[src/rtl/gcltypes_pkg.sv]
// Shared types for the GC copy controller and its execution stage:
// command encoding, command struct, and the execution-stage swap FSM states.
package gcltypes;

    localparam int A_size = 4;
    localparam int D_size = 8;
    localparam int ID_W   = 4;
    localparam int ADR_W  = 6;

    typedef enum logic [1:0] {
        NOP  = 2'd0,
        WRA  = 2'd1,
        RDA  = 2'd2,
        CPAB = 2'd3
    } gclcmd_t;

    // Address fields are wider than A_size; only the low A_size bits are used.
    typedef struct packed {
        logic [ID_W-1:0]   id;
        gclcmd_t           cmd;
        logic [ADR_W-1:0]  adr1;
        logic [ADR_W-1:0]  adr2;
        logic [D_size-1:0] data;
        logic [D_size-1:0] datachk;
    } gclop_t;

    typedef enum logic [1:0] {
        RUN   = 2'd0,
        DRAIN = 2'd1,
        SWAP  = 2'd2
    } gclexec_state_t;

    function automatic logic is_read(input gclcmd_t c);
        return (c == RDA) || (c == CPAB);
    endfunction

endpackage

[src/rtl/gcl_exec_m_sram.sv]
// Single-port synchronous RAM, 2**A_size x D_size, registered read.
// A write cycle leaves the read register unchanged.
module gcl_sram_m
    import gcltypes::*;
(
    input  logic              clk,
    input  logic              i_we,
    input  logic [A_size-1:0] i_addr,
    input  logic [D_size-1:0] i_wdata,
    output logic [D_size-1:0] o_rdata
);

    logic [D_size-1:0] r_mem [2**A_size];
    logic [D_size-1:0] r_q;

    always_ff @(posedge clk) begin
        if (i_we) begin
            r_mem[i_addr] <= i_wdata;
        end else begin
            r_q <= r_mem[i_addr];
        end
    end

    assign o_rdata = r_q;

endmodule

[src/rtl/gcl_exec_m.sv]
// GC copy execution stage: S1 command register, S2 RAM-A access, response at S2 output.
// Semispace roles swap after a drain; the controller always reads A and writes B.
module gcl_exec_m
    import gcltypes::*;
#(
    parameter int CNT_W = 32,
    parameter int ERR_W = 16
) (
    input  logic              clk,
    input  logic              reset_n,
    input  gclop_t            gclop_in,
    output logic              in_ready,
    input  logic              swap_req,
    output logic              swap_done,
    output logic              space_sel,
    output logic              rsp_valid,
    output logic [ID_W-1:0]   rsp_id,
    output logic [D_size-1:0] rsp_data,
    output logic              rsp_err,
    output logic [CNT_W-1:0]  words_copied,
    output logic [ERR_W-1:0]  err_count,
    output logic              busy,
    output logic              ovf,
    output gclexec_state_t    dbg_state
);

    // Handshake: a command is taken at a rising edge where in_ready=1; a non-NOP
    // command offered while in_ready=0 is dropped and latches ovf.

    gclexec_state_t r_state, w_state_nxt;
    logic           w_toggle;
    logic           r_live;
    logic           r_space_sel;
    logic           r_ovf;

    logic              r_s1_vld;
    logic [ID_W-1:0]   r_s1_id;
    gclcmd_t           r_s1_cmd;
    logic [A_size-1:0] r_s1_adr1;
    logic [A_size-1:0] r_s1_adr2;
    logic [D_size-1:0] r_s1_data;
    logic [D_size-1:0] r_s1_chk;

    logic              r_s2_vld;
    logic [ID_W-1:0]   r_s2_id;
    gclcmd_t           r_s2_cmd;
    logic [A_size-1:0] r_s2_adr2;
    logic [D_size-1:0] r_s2_chk;

    logic              r_rsp_vld;
    logic [ID_W-1:0]   r_rsp_id;
    logic [D_size-1:0] r_rsp_data;
    logic              r_rsp_err;
    logic [CNT_W-1:0]  r_words;
    logic [ERR_W-1:0]  r_errs;

    logic              w_a_we, w_b_we;
    logic [A_size-1:0] w_a_addr, w_b_addr;
    logic [D_size-1:0] w_a_wdata, w_a_rdata;
    logic [D_size-1:0] w_q0, w_q1;
    logic              w_chk_en, w_err;
    logic              w_unused;

    assign w_unused = ^{gclop_in.adr1[ADR_W-1:A_size], gclop_in.adr2[ADR_W-1:A_size]};

    assign in_ready = r_live && (r_state == RUN);

    always_comb begin
        w_state_nxt = r_state;
        w_toggle    = 1'b0;
        case (r_state)
            RUN:     if (swap_req) w_state_nxt = DRAIN;
            DRAIN: begin
                if (!r_s1_vld && !r_s2_vld) begin
                    w_state_nxt = SWAP;
                    w_toggle    = 1'b1;
                end
            end
            SWAP:    w_state_nxt = RUN;
            default: w_state_nxt = RUN;
        endcase
    end

    always_ff @(posedge clk or negedge reset_n) begin
        if (!reset_n) begin
            r_state     <= RUN;
            r_live      <= 1'b0;
            r_space_sel <= 1'b0;
            r_ovf       <= 1'b0;
        end else begin
            r_state <= w_state_nxt;
            r_live  <= 1'b1;
            if (w_toggle) r_space_sel <= ~r_space_sel;
            if (gclop_in.cmd != NOP && !in_ready) r_ovf <= 1'b1;
        end
    end

    always_ff @(posedge clk or negedge reset_n) begin
        if (!reset_n) begin
            r_s1_vld  <= 1'b0;
            r_s1_id   <= '0;
            r_s1_cmd  <= NOP;
            r_s1_adr1 <= '0;
            r_s1_adr2 <= '0;
            r_s1_data <= '0;
            r_s1_chk  <= '0;
            r_s2_vld  <= 1'b0;
            r_s2_id   <= '0;
            r_s2_cmd  <= NOP;
            r_s2_adr2 <= '0;
            r_s2_chk  <= '0;
        end else begin
            if (in_ready) begin
                r_s1_vld  <= (gclop_in.cmd != NOP);
                r_s1_id   <= gclop_in.id;
                r_s1_cmd  <= gclop_in.cmd;
                r_s1_adr1 <= gclop_in.adr1[A_size-1:0];
                r_s1_adr2 <= gclop_in.adr2[A_size-1:0];
                r_s1_data <= gclop_in.data;
                r_s1_chk  <= gclop_in.datachk;
            end else begin
                r_s1_vld <= 1'b0;
            end
            r_s2_vld  <= r_s1_vld;
            r_s2_id   <= r_s1_id;
            r_s2_cmd  <= r_s1_cmd;
            r_s2_adr2 <= r_s1_adr2;
            r_s2_chk  <= r_s1_chk;
        end
    end

    // A port serves S1 (WRA write or read into S2), B port takes the CPAB write from S2.
    assign w_a_we    = r_s1_vld && (r_s1_cmd == WRA);
    assign w_a_addr  = r_s1_adr1;
    assign w_a_wdata = r_s1_data;
    assign w_b_we    = r_s2_vld && (r_s2_cmd == CPAB);
    assign w_b_addr  = r_s2_adr2;
    assign w_a_rdata = r_space_sel ? w_q1 : w_q0;

    gcl_sram_m u_ram0 (
        .clk     (clk),
        .i_we    (r_space_sel ? w_b_we : w_a_we),
        .i_addr  (r_space_sel ? w_b_addr : w_a_addr),
        .i_wdata (r_space_sel ? w_a_rdata : w_a_wdata),
        .o_rdata (w_q0)
    );

    gcl_sram_m u_ram1 (
        .clk     (clk),
        .i_we    (r_space_sel ? w_a_we : w_b_we),
        .i_addr  (r_space_sel ? w_a_addr : w_b_addr),
        .i_wdata (r_space_sel ? w_a_wdata : w_a_rdata),
        .o_rdata (w_q1)
    );

    // A datachk with any X/Z bit disables the compare in simulation only.
`ifdef SYNTHESIS
    assign w_chk_en = 1'b1;
`else
    assign w_chk_en = !$isunknown(r_s2_chk);
`endif

    assign w_err = r_s2_vld && is_read(r_s2_cmd) && w_chk_en && (r_s2_chk != w_a_rdata);

    always_ff @(posedge clk or negedge reset_n) begin
        if (!reset_n) begin
            r_rsp_vld  <= 1'b0;
            r_rsp_id   <= '0;
            r_rsp_data <= '0;
            r_rsp_err  <= 1'b0;
            r_words    <= '0;
            r_errs     <= '0;
        end else begin
            r_rsp_vld  <= r_s2_vld;
            r_rsp_id   <= r_s2_vld ? r_s2_id : '0;
            r_rsp_data <= (r_s2_vld && is_read(r_s2_cmd)) ? w_a_rdata : '0;
            r_rsp_err  <= w_err;
            if (w_b_we) r_words <= r_words + CNT_W'(1);
            if (w_err && (r_errs != '1)) r_errs <= r_errs + ERR_W'(1);
        end
    end

    assign swap_done    = (r_state == SWAP);
    assign space_sel    = r_space_sel;
    assign rsp_valid    = r_rsp_vld;
    assign rsp_id       = r_rsp_id;
    assign rsp_data     = r_rsp_data;
    assign rsp_err      = r_rsp_err;
    assign words_copied = r_words;
    assign err_count    = r_errs;
    assign busy         = r_s1_vld || r_s2_vld || (r_state != RUN);
    assign ovf          = r_ovf;
    assign dbg_state    = r_state;

endmodule

[config.mk]
export PLATFORM = asap7
export DESIGN_NAME = gcl_exec_m
export DESIGN_NICKNAME = d
export VERILOG_FILES = /design/src/rtl/gcltypes_pkg.sv /design/src/rtl/gcl_exec_m_sram.sv /design/src/rtl/gcl_exec_m.sv
export SDC_FILE = /design/constraint.sdc
export NUM_CORES = 1
export LEC_CHECK = 0
export CAP_MARGIN = 0
export CORE_MARGIN = 1.5
export CORE_UTILIZATION = 50
export CORNER = TC
export CTS_CLUSTER_SIZE = 8
export DETAILED_ROUTE_END_ITERATION = 12
export DONT_BUFFER_PORTS = 1
export PLACE_DENSITY = 0.7
export SYNTH_ARGS = -nofsm -noshare
export SYNTH_HDL_FRONTEND = slang
export SYNTH_HIERARCHICAL = 1
export SYNTH_MINIMUM_KEEP_SIZE = 0
export SYNTH_SLANG_ARGS = --single-unit
export TNS_END_PERCENT = 100
[constraint.sdc]
# times in ps, capacitances in fF
create_clock -name clk -period 1170 [get_ports clk]
set_input_delay 117 -clock clk [delete_from_list [all_inputs] [get_ports clk]]
set_output_delay 117 -clock clk [all_outputs]
set_load 2 [all_outputs]
==> results.md, run 1 <==
- Max_cap viols: 0
- H-tree level count: 2
- Via-per-instance ratio: 7.51
- Slew Viols, Final: 0
- Internal power: 1.31 mW
- Setup TNS: 0 ps
- Layout cell share with drive strength beyond 1: 22.1%
- Largest family of logic cells by synthesized area: simple AND/OR/NAND/NOR gates
- Leak Pwr: 236 nW
- First-iteration detailed-routing DRC count: 433
- I/O pins: 106
- Post-synthesis compound-gate area fraction: 20.4%
- Final WL: 5060 um
- RePlAce Congestion: 0.571
- Synth top area cells: DFFHQNx1, DFFASRHQNx1, AO21x1, NAND2x1, NOR2x1
- Final design utilization: 53.8%
- Crit path time final: 778 ps
- RSZ-0062 raised after global routing: no
- Deepest clock path buffer count: 3
- Reg power frac: 34.4%
- Clk pwr share: 24.6%
- Commonest non-fill, non-tap cell in the layout: DFFHQNx1
- Endpoints failing setup: 0
- Setup crit start: space_sel$_DFFE_PN0P_
- Simple-gate area share of the yosys netlist: 21.2%
- Type of the most critical hold path: primary input to register
- XOR/XNOR Fraction of Synth Area: 2.60%
- Final Hold Viols: 0
- Die Y: 25.9 um
- Avg Cell Area, Syn: 0.136 um^2
- Via count: 16251
- Flops & latches, synth: 389
- Synthesized instance count: 1925
- RR Startpoint: space_sel$_DFFE_PN0P_
- GRT overflow: 0
- Switch share: 35.1%
- Nets: 2009
- Antenna Violating Nets Remaining: 0
- Synthesized-area fraction occupied by adder cells: 0%
- Hold buffers post-CTS: 4
- Register area share after synthesis: 47.3%
- Global-route usage over all layers: 8.93%
- Power Density: 7240 nW/um^2
- Largest net degree at the start of global routing: 102
- First-pass GRT wire length: 7820 um
- CTS Sinks: 389
- Rel. slew slack: 33.3%
- Starting Density: 50.5%
- Max VDD drop: 3110 uV
- CP Capture Type: register
- CTS clk-pin slew, worst paths: 11 ps
- YS warnings: 34
- CTS buffer count: 54
- Syn Std Cell Area: 262 um^2
- Final Skew: 10.9 ps
- WHS: 21.6 ps
- Post-CTS Setup Bufs: 0
- Final period utilization: 66.5%
- Most frequent cells in the layout: DFFHQNx1, AO21x1, NAND2x1
- Hpwl dp: 3200 um
- Clock Latency Late Sink: 100 ps
- TritonCTS clock tree: built
- Die Area: 669 um^2
- WL/cell: 2.34 um
- DR pass1 iterations: 4
- Crit path required time: 1256 ps
- Vias in the first global route: 14680
- Worst hold start: gclop_in[30]
- Core area: 518 um^2
- Status: complete, no violations
- Synth-to-Final Area Change: 6.56%
- # DRC: 0
- R2R Setup Slk: 392 ps
- Synth area leader: DFFHQNx1
- Max FO, Critical Path: 62
- P_sw: 0.708 mW
- Crit start category: register
- CP Class: register to register
- Clock root buffer: BUFx8
- Die W: 25.9 um
- Slew @ Worst Pin: 214 ps
- Max Freq: 1290 MHz
- Row count: 84
- Yosys cell types: 37
- Post-synth top area share: 30.3%
- Worst EP arrival: 863 ps
- Ant diodes: 0
- Port Buf Inserts: 0
- Combinational power share: 41.0%
-- layer usage --
metal  wire length, um  GRT usage (%)  vias up
M7                   0              0        -
M5                 106           1.54        0
M4                 541           3.56      117
M6                   0              0        0
M2                2030           21.3     9007
M1                   -              -     6285
M3                2380           17.4      842
-- final timing paths --
| kind | endpoint | cells after the start |
|---|---|---|
| setup / recovery | u_ram0/r_mem[14][5]$_DFFE_PP_ | 10 |
| hold / removal | r_s1_id[0]$_DFFE_PN0P_ | 1 |
| setup reg to reg | u_ram0/r_mem[14][5]$_DFFE_PP_ | 10 |
| hold reg to reg | rsp_id[1]$_DFF_PN0_ | 1 |
| max in group asynchronous | r_s2_chk[4]$_DFF_PN0_ | 1 |
| min in group asynchronous | words_copied[15]$_DFFE_PN0P_ | 1 |
-- flip-flops by register name, indices dropped and copies added, names as in the netlist, 2 cells and up --
signal and cells:
dbg_state 2, err_count 16, r_s1_adr1 4, r_s1_adr2 4
r_s1_chk 8, r_s1_cmd 2, r_s1_data 8, r_s1_id 4
r_s2_adr2 4, r_s2_chk 8, r_s2_cmd 2, r_s2_id 4
rsp_data 8, rsp_id 4, u_ram0/o_rdata 8, u_ram0/r_mem 128
u_ram1/o_rdata 8, u_ram1/r_mem 128, words_copied 32
-- power by group through the flow --
stage / combinational (mW) / clock, mW / sequential, mW
6_report: 0.827 / 0.497 / 0.695
5_1_grt: 0.863 / 0.517 / 0.702
4_1_cts: 0.824 / 0.501 / 0.695
3_5_place_dp: 0.816 / 0 / 0.703
3_3_place_gp: 0.812 / 0 / 0.702
2_1_floorplan: 0.781 / 0 / 0.690
-- per-stage QoR --
step	setup WS (ps)	instances	power, mW	cell area, um^2
2_1_floorplan	745	2042	1.47	267
3_3_place_gp	428	2080	1.51	259
3_5_place_dp	421	2080	1.52	259
4_1_cts	413	2163	2.02	279
5_1_grt	366	2163	2.08	279
6_report	392	2163	2.02	279
-- layout make-up --
| class | instances | area [um^2] |
|---|---|---|
| Timing Repair Buffer | 9 | 0.889 |
| Sequential cell | 389 | 124 |
| Clock inverter | 1 | 0.146 |
| Tap cell | 168 | 4.90 |
| Fill cell | 2556 | 239 |
| Inverter | 212 | 9.42 |
| Multi-Input combinational cell | 1188 | 116 |
| Tie cell | 118 | 5.16 |
| Clock buffer | 78 | 18.7 |
-- critical path, cell delays in order, from the launching register on --
cell and delay, ps:
DFFASRHQNx1 145, INVx1 82, BUFx3 60, NAND2x1 25, OA21x2 31, BUFx3 68, BUFx3 109, AND3x2 67
AND3x1 85, NOR2x1 25, AO21x1 26
-- Yosys cell counts --
master / instances
DFFHQNx1: 272
AO21x1: 257
NAND2x1: 239
INVx1: 206
NOR2x1: 169
OA21x2: 132
DFFASRHQNx1: 117
OA211x2: 75
BUFx2: 66
AND3x1: 55
AND2x2: 49
BUFx3: 38
XNOR2x2: 38
BUFx6f: 25
OR3x1: 23
OR4x1: 21
OAI21x1: 18
OA22x2: 16
AND4x1: 15
OR2x2: 15
AOI21x1: 14
OR5x1: 13
AO32x1: 11
AO33x2: 8
AND2x4: 7
BUFx4f: 5
XNOR2x1: 4
INVx2: 3
AND3x2: 2
AND5x2: 2
AO21x2: 2
INVx3: 2
NAND3x1: 2
BUFx12f: 1
INVx4: 1
NOR2x2: 1
TIEHIx1: 1
-- logic make-up (layout without fill, tap and decap cells) --
logic type      after synthesis  after routing
buf+inv                     347            300
xor+xnor                     42             42
other cells                   1            118
simple gates                613            613
flops                       389            389
compound gates              533            533
No activity file was read; power rests on OpenSTA's default activity.
==> run 2, diff against run 1 <==
Settings changed: ABC_AREA set to 1, PLACE_DENSITY 0.7 to 0.72.
Clock period 1170 ps to 630 ps, I/O delays scaled along.
==> results.md, run 2 <==
- Vias in the first global route: 16391
- Die W: 27.1 um
- Via-per-instance ratio: 7.20
- Wire length on M2: 2240 um
- H-tree level count: 2
- Flops & latches, synth: 389
- Max Freq: 1910 MHz
- Type of the most critical hold path: primary input to register
- Syn Std Cell Area: 291 um^2
- CTS buffer count: 54
- First-iteration detailed-routing DRC count: 413
- Final Non-Filler Cells: 2495
- Final Hold Viols: 0
- Hpwl dp: 3740 um
- Global-route usage over all layers: 9.04%
- Status: complete, no violations
- Largest net degree at the start of global routing: 90
- Layout cell share with drive strength beyond 1: 13.6%
- Port Buf Inserts: 0
- RR Startpoint: space_sel$_DFFE_PN0P_
- Slew Viols, Final: 0
- First-pass GRT wire length: 8670 um
- Crit start category: register
- DR WL M4: 474 um
- Synth-to-Final Area Change: 6.71%
- Avg Cell Area, Syn: 0.133 um^2
- Final WL: 5580 um
- R2R cell count: 10
- Clock root buffer: BUFx8
- WL/cell: 2.24 um
- RSZ-0062 raised after global routing: no
- Buf/Inv on CP: 3
- Nets: 2336
- Starting Density: 50.8%
- CP Class: register to register
- Row count: 88
- Crit path time final: 524 ps
- Power Density: 12800 nW/um^2
- Dpl cells: 2348
- Slowest cell on crit path: DFFASRHQNx1
- Synth area leader: DFFHQNx1
- Worst R2R End: u_ram1/o_rdata[3]$_DFFE_PN_
- # DRC: 0
- Clock Latency Late Sink: 106 ps
- Yosys cell types: 36
- Antenna Violating Nets Remaining: 0
- Final Skew: 14.6 ps
- M3 WL post-DR: 2700 um
- WHS: 10.1 ps
- Cell Chain, Critical Path: INVx4, NOR2x1, AO21x2, INVx3, BUFx3, NOR2x1, OAI21x1, AOI21x1, NOR3x1, AOI21x1
- RePlAce Congestion: 0.569
- Leak Pwr: 242 nW
- Rel. slew slack: 23.9%
- Max_cap viols: 0
- Cell with the most instances after synthesis: NOR2x1
- Worst path top cell family by delay: buffers and inverters
- Max VDD drop: 5500 uV
- Post-synth top area share: 27.3%
- Highest metal used: M5
- Hold Path Sink: r_s1_id[2]$_DFFE_PN0P_
- Synthesized instance count: 2189
- Post-CTS Setup Bufs: 0
- Synth async-reset ratio: 30.1%
- DR pass1 iterations: 4
- Endpoints failing setup: 0
- Critical path's largest stage delay: 107 ps
- Worst EP arrival: 614 ps
- Most frequent cells in the layout: NOR2x1, AO21x1, DFFHQNx1
- Synth top area cells: DFFHQNx1, DFFASRHQNx1, NOR2x1, AO21x1, OAI21x1
- Setup TNS: 0 ps
- Core area: 572 um^2
- TritonCTS clock tree: built
- CTS Sinks: 389
- I/O pins: 106
- Worst hold start: gclop_in[32]
- Slew @ Worst Pin: 243 ps
- Crit path required time: 720 ps
- Max FO, Critical Path: 48
- CTS clk-pin slew, worst paths: 11 ps
- CP Capture Type: register
- Die Y: 27.1 um
- Ant diodes: 0
- Die Area: 735 um^2
- Register area share after synthesis: 42.6%
- Deepest clock path buffer count: 3
- Post-route setup slack: 106 ps
- Synth cell count leaders: NOR2x1, AO21x1, DFFHQNx1
- R2R Setup Slk: 106 ps
- Hold path cells: 4
- Final period utilization: 83.2%
- Commonest non-fill, non-tap cell in the layout: NOR2x1
- Synth Flop Type: DFFHQNx1
- YS warnings: 34
- Via count: 17956
- GRT overflow: 0
- Post-place setup slack: 125 ps
## run 2: power breakdown
part	internal, mW	switching, mW	total (mW)	leakage (nW)
clock	0.599	0.329	0.928	28.9
sequential	1.05	0.150	1.20	77.8
combinational	0.646	1.20	1.84	136
## run 2: timing repair
| item | CTS | global route |
|---|---|---|
| setup endpoints to repair | 0 | 0 |
| hold endpoints to repair | 150 | 4 |
| hold buffers | 70 | 1 |
## run 2: worst register-to-register path, stage delays in order, from the launching register on
cell and delay, ps:
DFFASRHQNx1 107, INVx4 66, NOR2x1 22, AO21x2 65, INVx3 32, BUFx3 92, NOR2x1 54, OAI21x1 20
AOI21x1 17, NOR3x1 23, AOI21x1 14
## run 2: area by class of cell
cell class,count,area [um^2]
sequential,389,124
tap,176,5.13
multi-input combinational,1417,140
inverter,235,10.9
clock buffer,73,18.1
timing repair buffer,84,6.42
tie,118,5.16
clock inverter,3,1.14
fill,2756,262
## run 2: logic make-up (layout without fill, tap and decap cells)
family,Yosys count,count (layout),share of synthesized area (%)
and+or+nand+nor,806,806,25.9
AOI/OAI and AO/OA,584,584,20.6
DFF,389,389,42.6
buffers and inverters,382,395,9.42
xor gates and xnor gates,27,27,1.49
other,1,118,0.0151
## run 2: worst max-delay path by stage
stage | startpoint | to | slack (ps) | depth (start not counted)
5_1_grt | space_sel$_DFFE_PN0P_ | u_ram1/o_rdata[3]$_DFFE_PN_ | 86 | 10
6_report | space_sel$_DFFE_PN0P_ | u_ram1/o_rdata[3]$_DFFE_PN_ | 106 | 10
3_3_place_gp | space_sel$_DFFE_PN0P_ | u_ram1/o_rdata[5]$_DFFE_PN_ | 128 | 10
4_1_cts | space_sel$_DFFE_PN0P_ | u_ram1/o_rdata[0]$_DFFE_PN_ | 114 | 10
2_1_floorplan | space_sel$_DFFE_PN0P_ | u_ram1/r_mem[11][0]$_DFFE_PP_ | 258 | 12
3_5_place_dp | space_sel$_DFFE_PN0P_ | u_ram1/o_rdata[6]$_DFFE_PN_ | 125 | 10
## run 2: stage by stage
stage	instance area (um^2)	util [%]	power [mW]
CTS	310	54.2	3.98
finish	310	54.2	3.97
detailed placement	286	49.9	3.03
floorplan	296	-	2.89
global route	310	54.2	4.11
global placement	286	49.9	3.01
## run 2: metal layers
metal  global-route usage, %  up-vias
M7                         0        -
M6                         0        0
M5                      2.15        0
M4                      2.06      156
M3                      18.0      874
M2                      22.0     9854
M1                         -     7072
==> run 3, diff against run 2 <==
Clock period 630 ps to 420 ps, I/O delays scaled along.
==> results.md, run 3 (synthesis results as in run 2) <==
- Hpwl dp: 3840 um
- Final design utilization: 55.3%
- Clock root buffer: BUFx8
- Die W: 27.1 um
- Type of the most critical hold path: primary input to register
- Final Skew: 12.7 ps
- Max_cap viols: 0
- Crit start category: register
- Worst hold start: gclop_in[33]
- Max VDD drop: 6750 uV
- Setup TNS: 0 ps
- Global-route usage over all layers: 9.21%
- R2R cell count: 8
- Final period utilization: 96.1%
- Row count: 88
- Via count: 18237
- Antenna Violating Nets Remaining: 0
- Worst EP arrival: 492 ps
- Most frequent cells in the layout: NOR2x1, AO21x1, DFFHQNx1
- H-tree level count: 2
- Cell mode on critical path: NOR2x1
- Hold Path Sink: r_s1_id[3]$_DFFE_PN0P_
- CP Capture Type: register
- Critical path's largest stage delay: 92 ps
- Leak Pwr: 253 nW
- I/O pins: 106
- Die Y: 27.1 um
- Cell area after layout: 317 um^2
- Worst R2R End: u_ram1/r_mem[9][1]$_DFFE_PP_
- Starting Density: 50.8%
- R2R Setup Slk: 16 ps
- DR pass1 iterations: 5
- Buf/Inv on CP: 2
- Max Freq: 2480 MHz
- Status: complete, no violations
- Slew Viols, Final: 0
- Max FO, Critical Path: 16
- Deepest clock path buffer count: 3
- First-pass GRT wire length: 8870 um
- WL/cell: 2.19 um
- Vias in the first global route: 17097
- Final Hold Viols: 0
- TritonCTS clock tree: built
- Ant diodes: 0
- Core area: 572 um^2
- Final Power: 6.04 mW
- Slew @ Worst Pin: 201 ps
- Commonest non-fill, non-tap cell in the layout: NOR2x1
- Port Buf Inserts: 0
- Clock Latency Late Sink: 103 ps
- Largest net degree at the start of global routing: 118
- RePlAce Congestion: 0.574
- CTS Sinks: 389
- CTS buffer count: 54
- Slowest cell on crit path: AND3x1
- Via-per-instance ratio: 7.10
- Layout cell share with drive strength beyond 1: 16.3%
- Crit path time final: 404 ps
- Rel. slew slack: 37.2%
- Die Area: 735 um^2
- Crit path required time: 509 ps
- RR Startpoint: space_sel$_DFFE_PN0P_
- Nets: 2407
- Worst path top cell family by delay: simple AND/OR/NAND/NOR gates
- Final WL: 5640 um
- RSZ-0062 raised after global routing: no
- Placed Area: 289 um^2
- First-iteration detailed-routing DRC count: 384
- CP Class: register to register
- CTS clk-pin slew, worst paths: 11 ps
- Synth-to-Final Area Change: 8.98%
- Endpoints failing setup: 0
- Hold path cells: 5
- Cell Chain, Critical Path: INVx4, NOR2x1, AO21x2, INVx3, NOR2x2, AND3x1, NOR2x1, AO21x1
- Power Density: 19100 nW/um^2
- # DRC: 0
- GRT overflow: 0
==> run 3: power by group <==
group          switching [mW]  internal (mW)
logic                    1.82           1.02
clock network           0.488          0.916
registers               0.218           1.58
total                    2.53           3.51
==> run 3: worst max-delay path by stage <==
| stage | from | endpoint | slack (ps) | cells past startpoint |
|---|---|---|---|---|
| finish | space_sel$_DFFE_PN0P_ | u_ram1/r_mem[9][1]$_DFFE_PP_ | 16 | 8 |
| global route | space_sel$_DFFE_PN0P_ | u_ram1/r_mem[9][7]$_DFFE_PP_ | 5 | 8 |
| CTS | space_sel$_DFFE_PN0P_ | u_ram0/r_mem[2][6]$_DFFE_PP_ | 11 | 9 |
| detailed placement | space_sel$_DFFE_PN0P_ | u_ram0/r_mem[2][6]$_DFFE_PP_ | 22 | 8 |
| global placement | space_sel$_DFFE_PN0P_ | u_ram0/r_mem[2][6]$_DFFE_PP_ | 24 | 8 |
| floorplan | space_sel$_DFFE_PN0P_ | u_ram1/r_mem[11][0]$_DFFE_PP_ | 48 | 12 |
==> run 3: layout make-up <==
type	count	area, um^2
sequential	389	124
clock buffer	78	18.7
clock inverter	2	0.583
tie	118	5.16
multi-input combinational	1417	140
inverter	235	10.9
timing repair buffer	155	12.9
tap	176	5.13
fill	2700	256
==> run 3: timing repair <==
| item | CTS | global route |
|---|---|---|
| setup buffers | 0 | 6 |
| hold buffers | 101 | 0 |
| endpoints found under the hold margin | 150 | 0 |
| endpoints found under the setup margin | 0 | 19 |
==> run 3: worst reg2reg max path: stages, from the launching register on <==
cell         delay [ps]
DFFASRHQNx1          77
INVx4                27
NOR2x1               16
AO21x2               40
INVx3                34
NOR2x2               43
AND3x1               94
NOR2x1               32
AO21x1               27
==> run 3: routing by layer <==
metal	part of all wire [%]	track usage, %	vias to the layer above	routed length [um]
M3	49	18.9	849	2770
M4	8.4	2.23	150	476
M5	3.0	2.14	0	170
M1	-	-	7218	-
M6	0	0	0	0
M7	0	0	-	0
M2	40	21.6	10020	2230
==> run 3: per-stage QoR <==
stage               std cells  setup WS [ps]  hold slack (ps)
floorplan                2306           48.1             20.8
global placement         2383           23.6             23.5
detailed placement       2383           21.8             24.3
CTS                      2564           11.3             2.46
global route             2570           5.14             2.79
finish                   2570           16.2             6.92
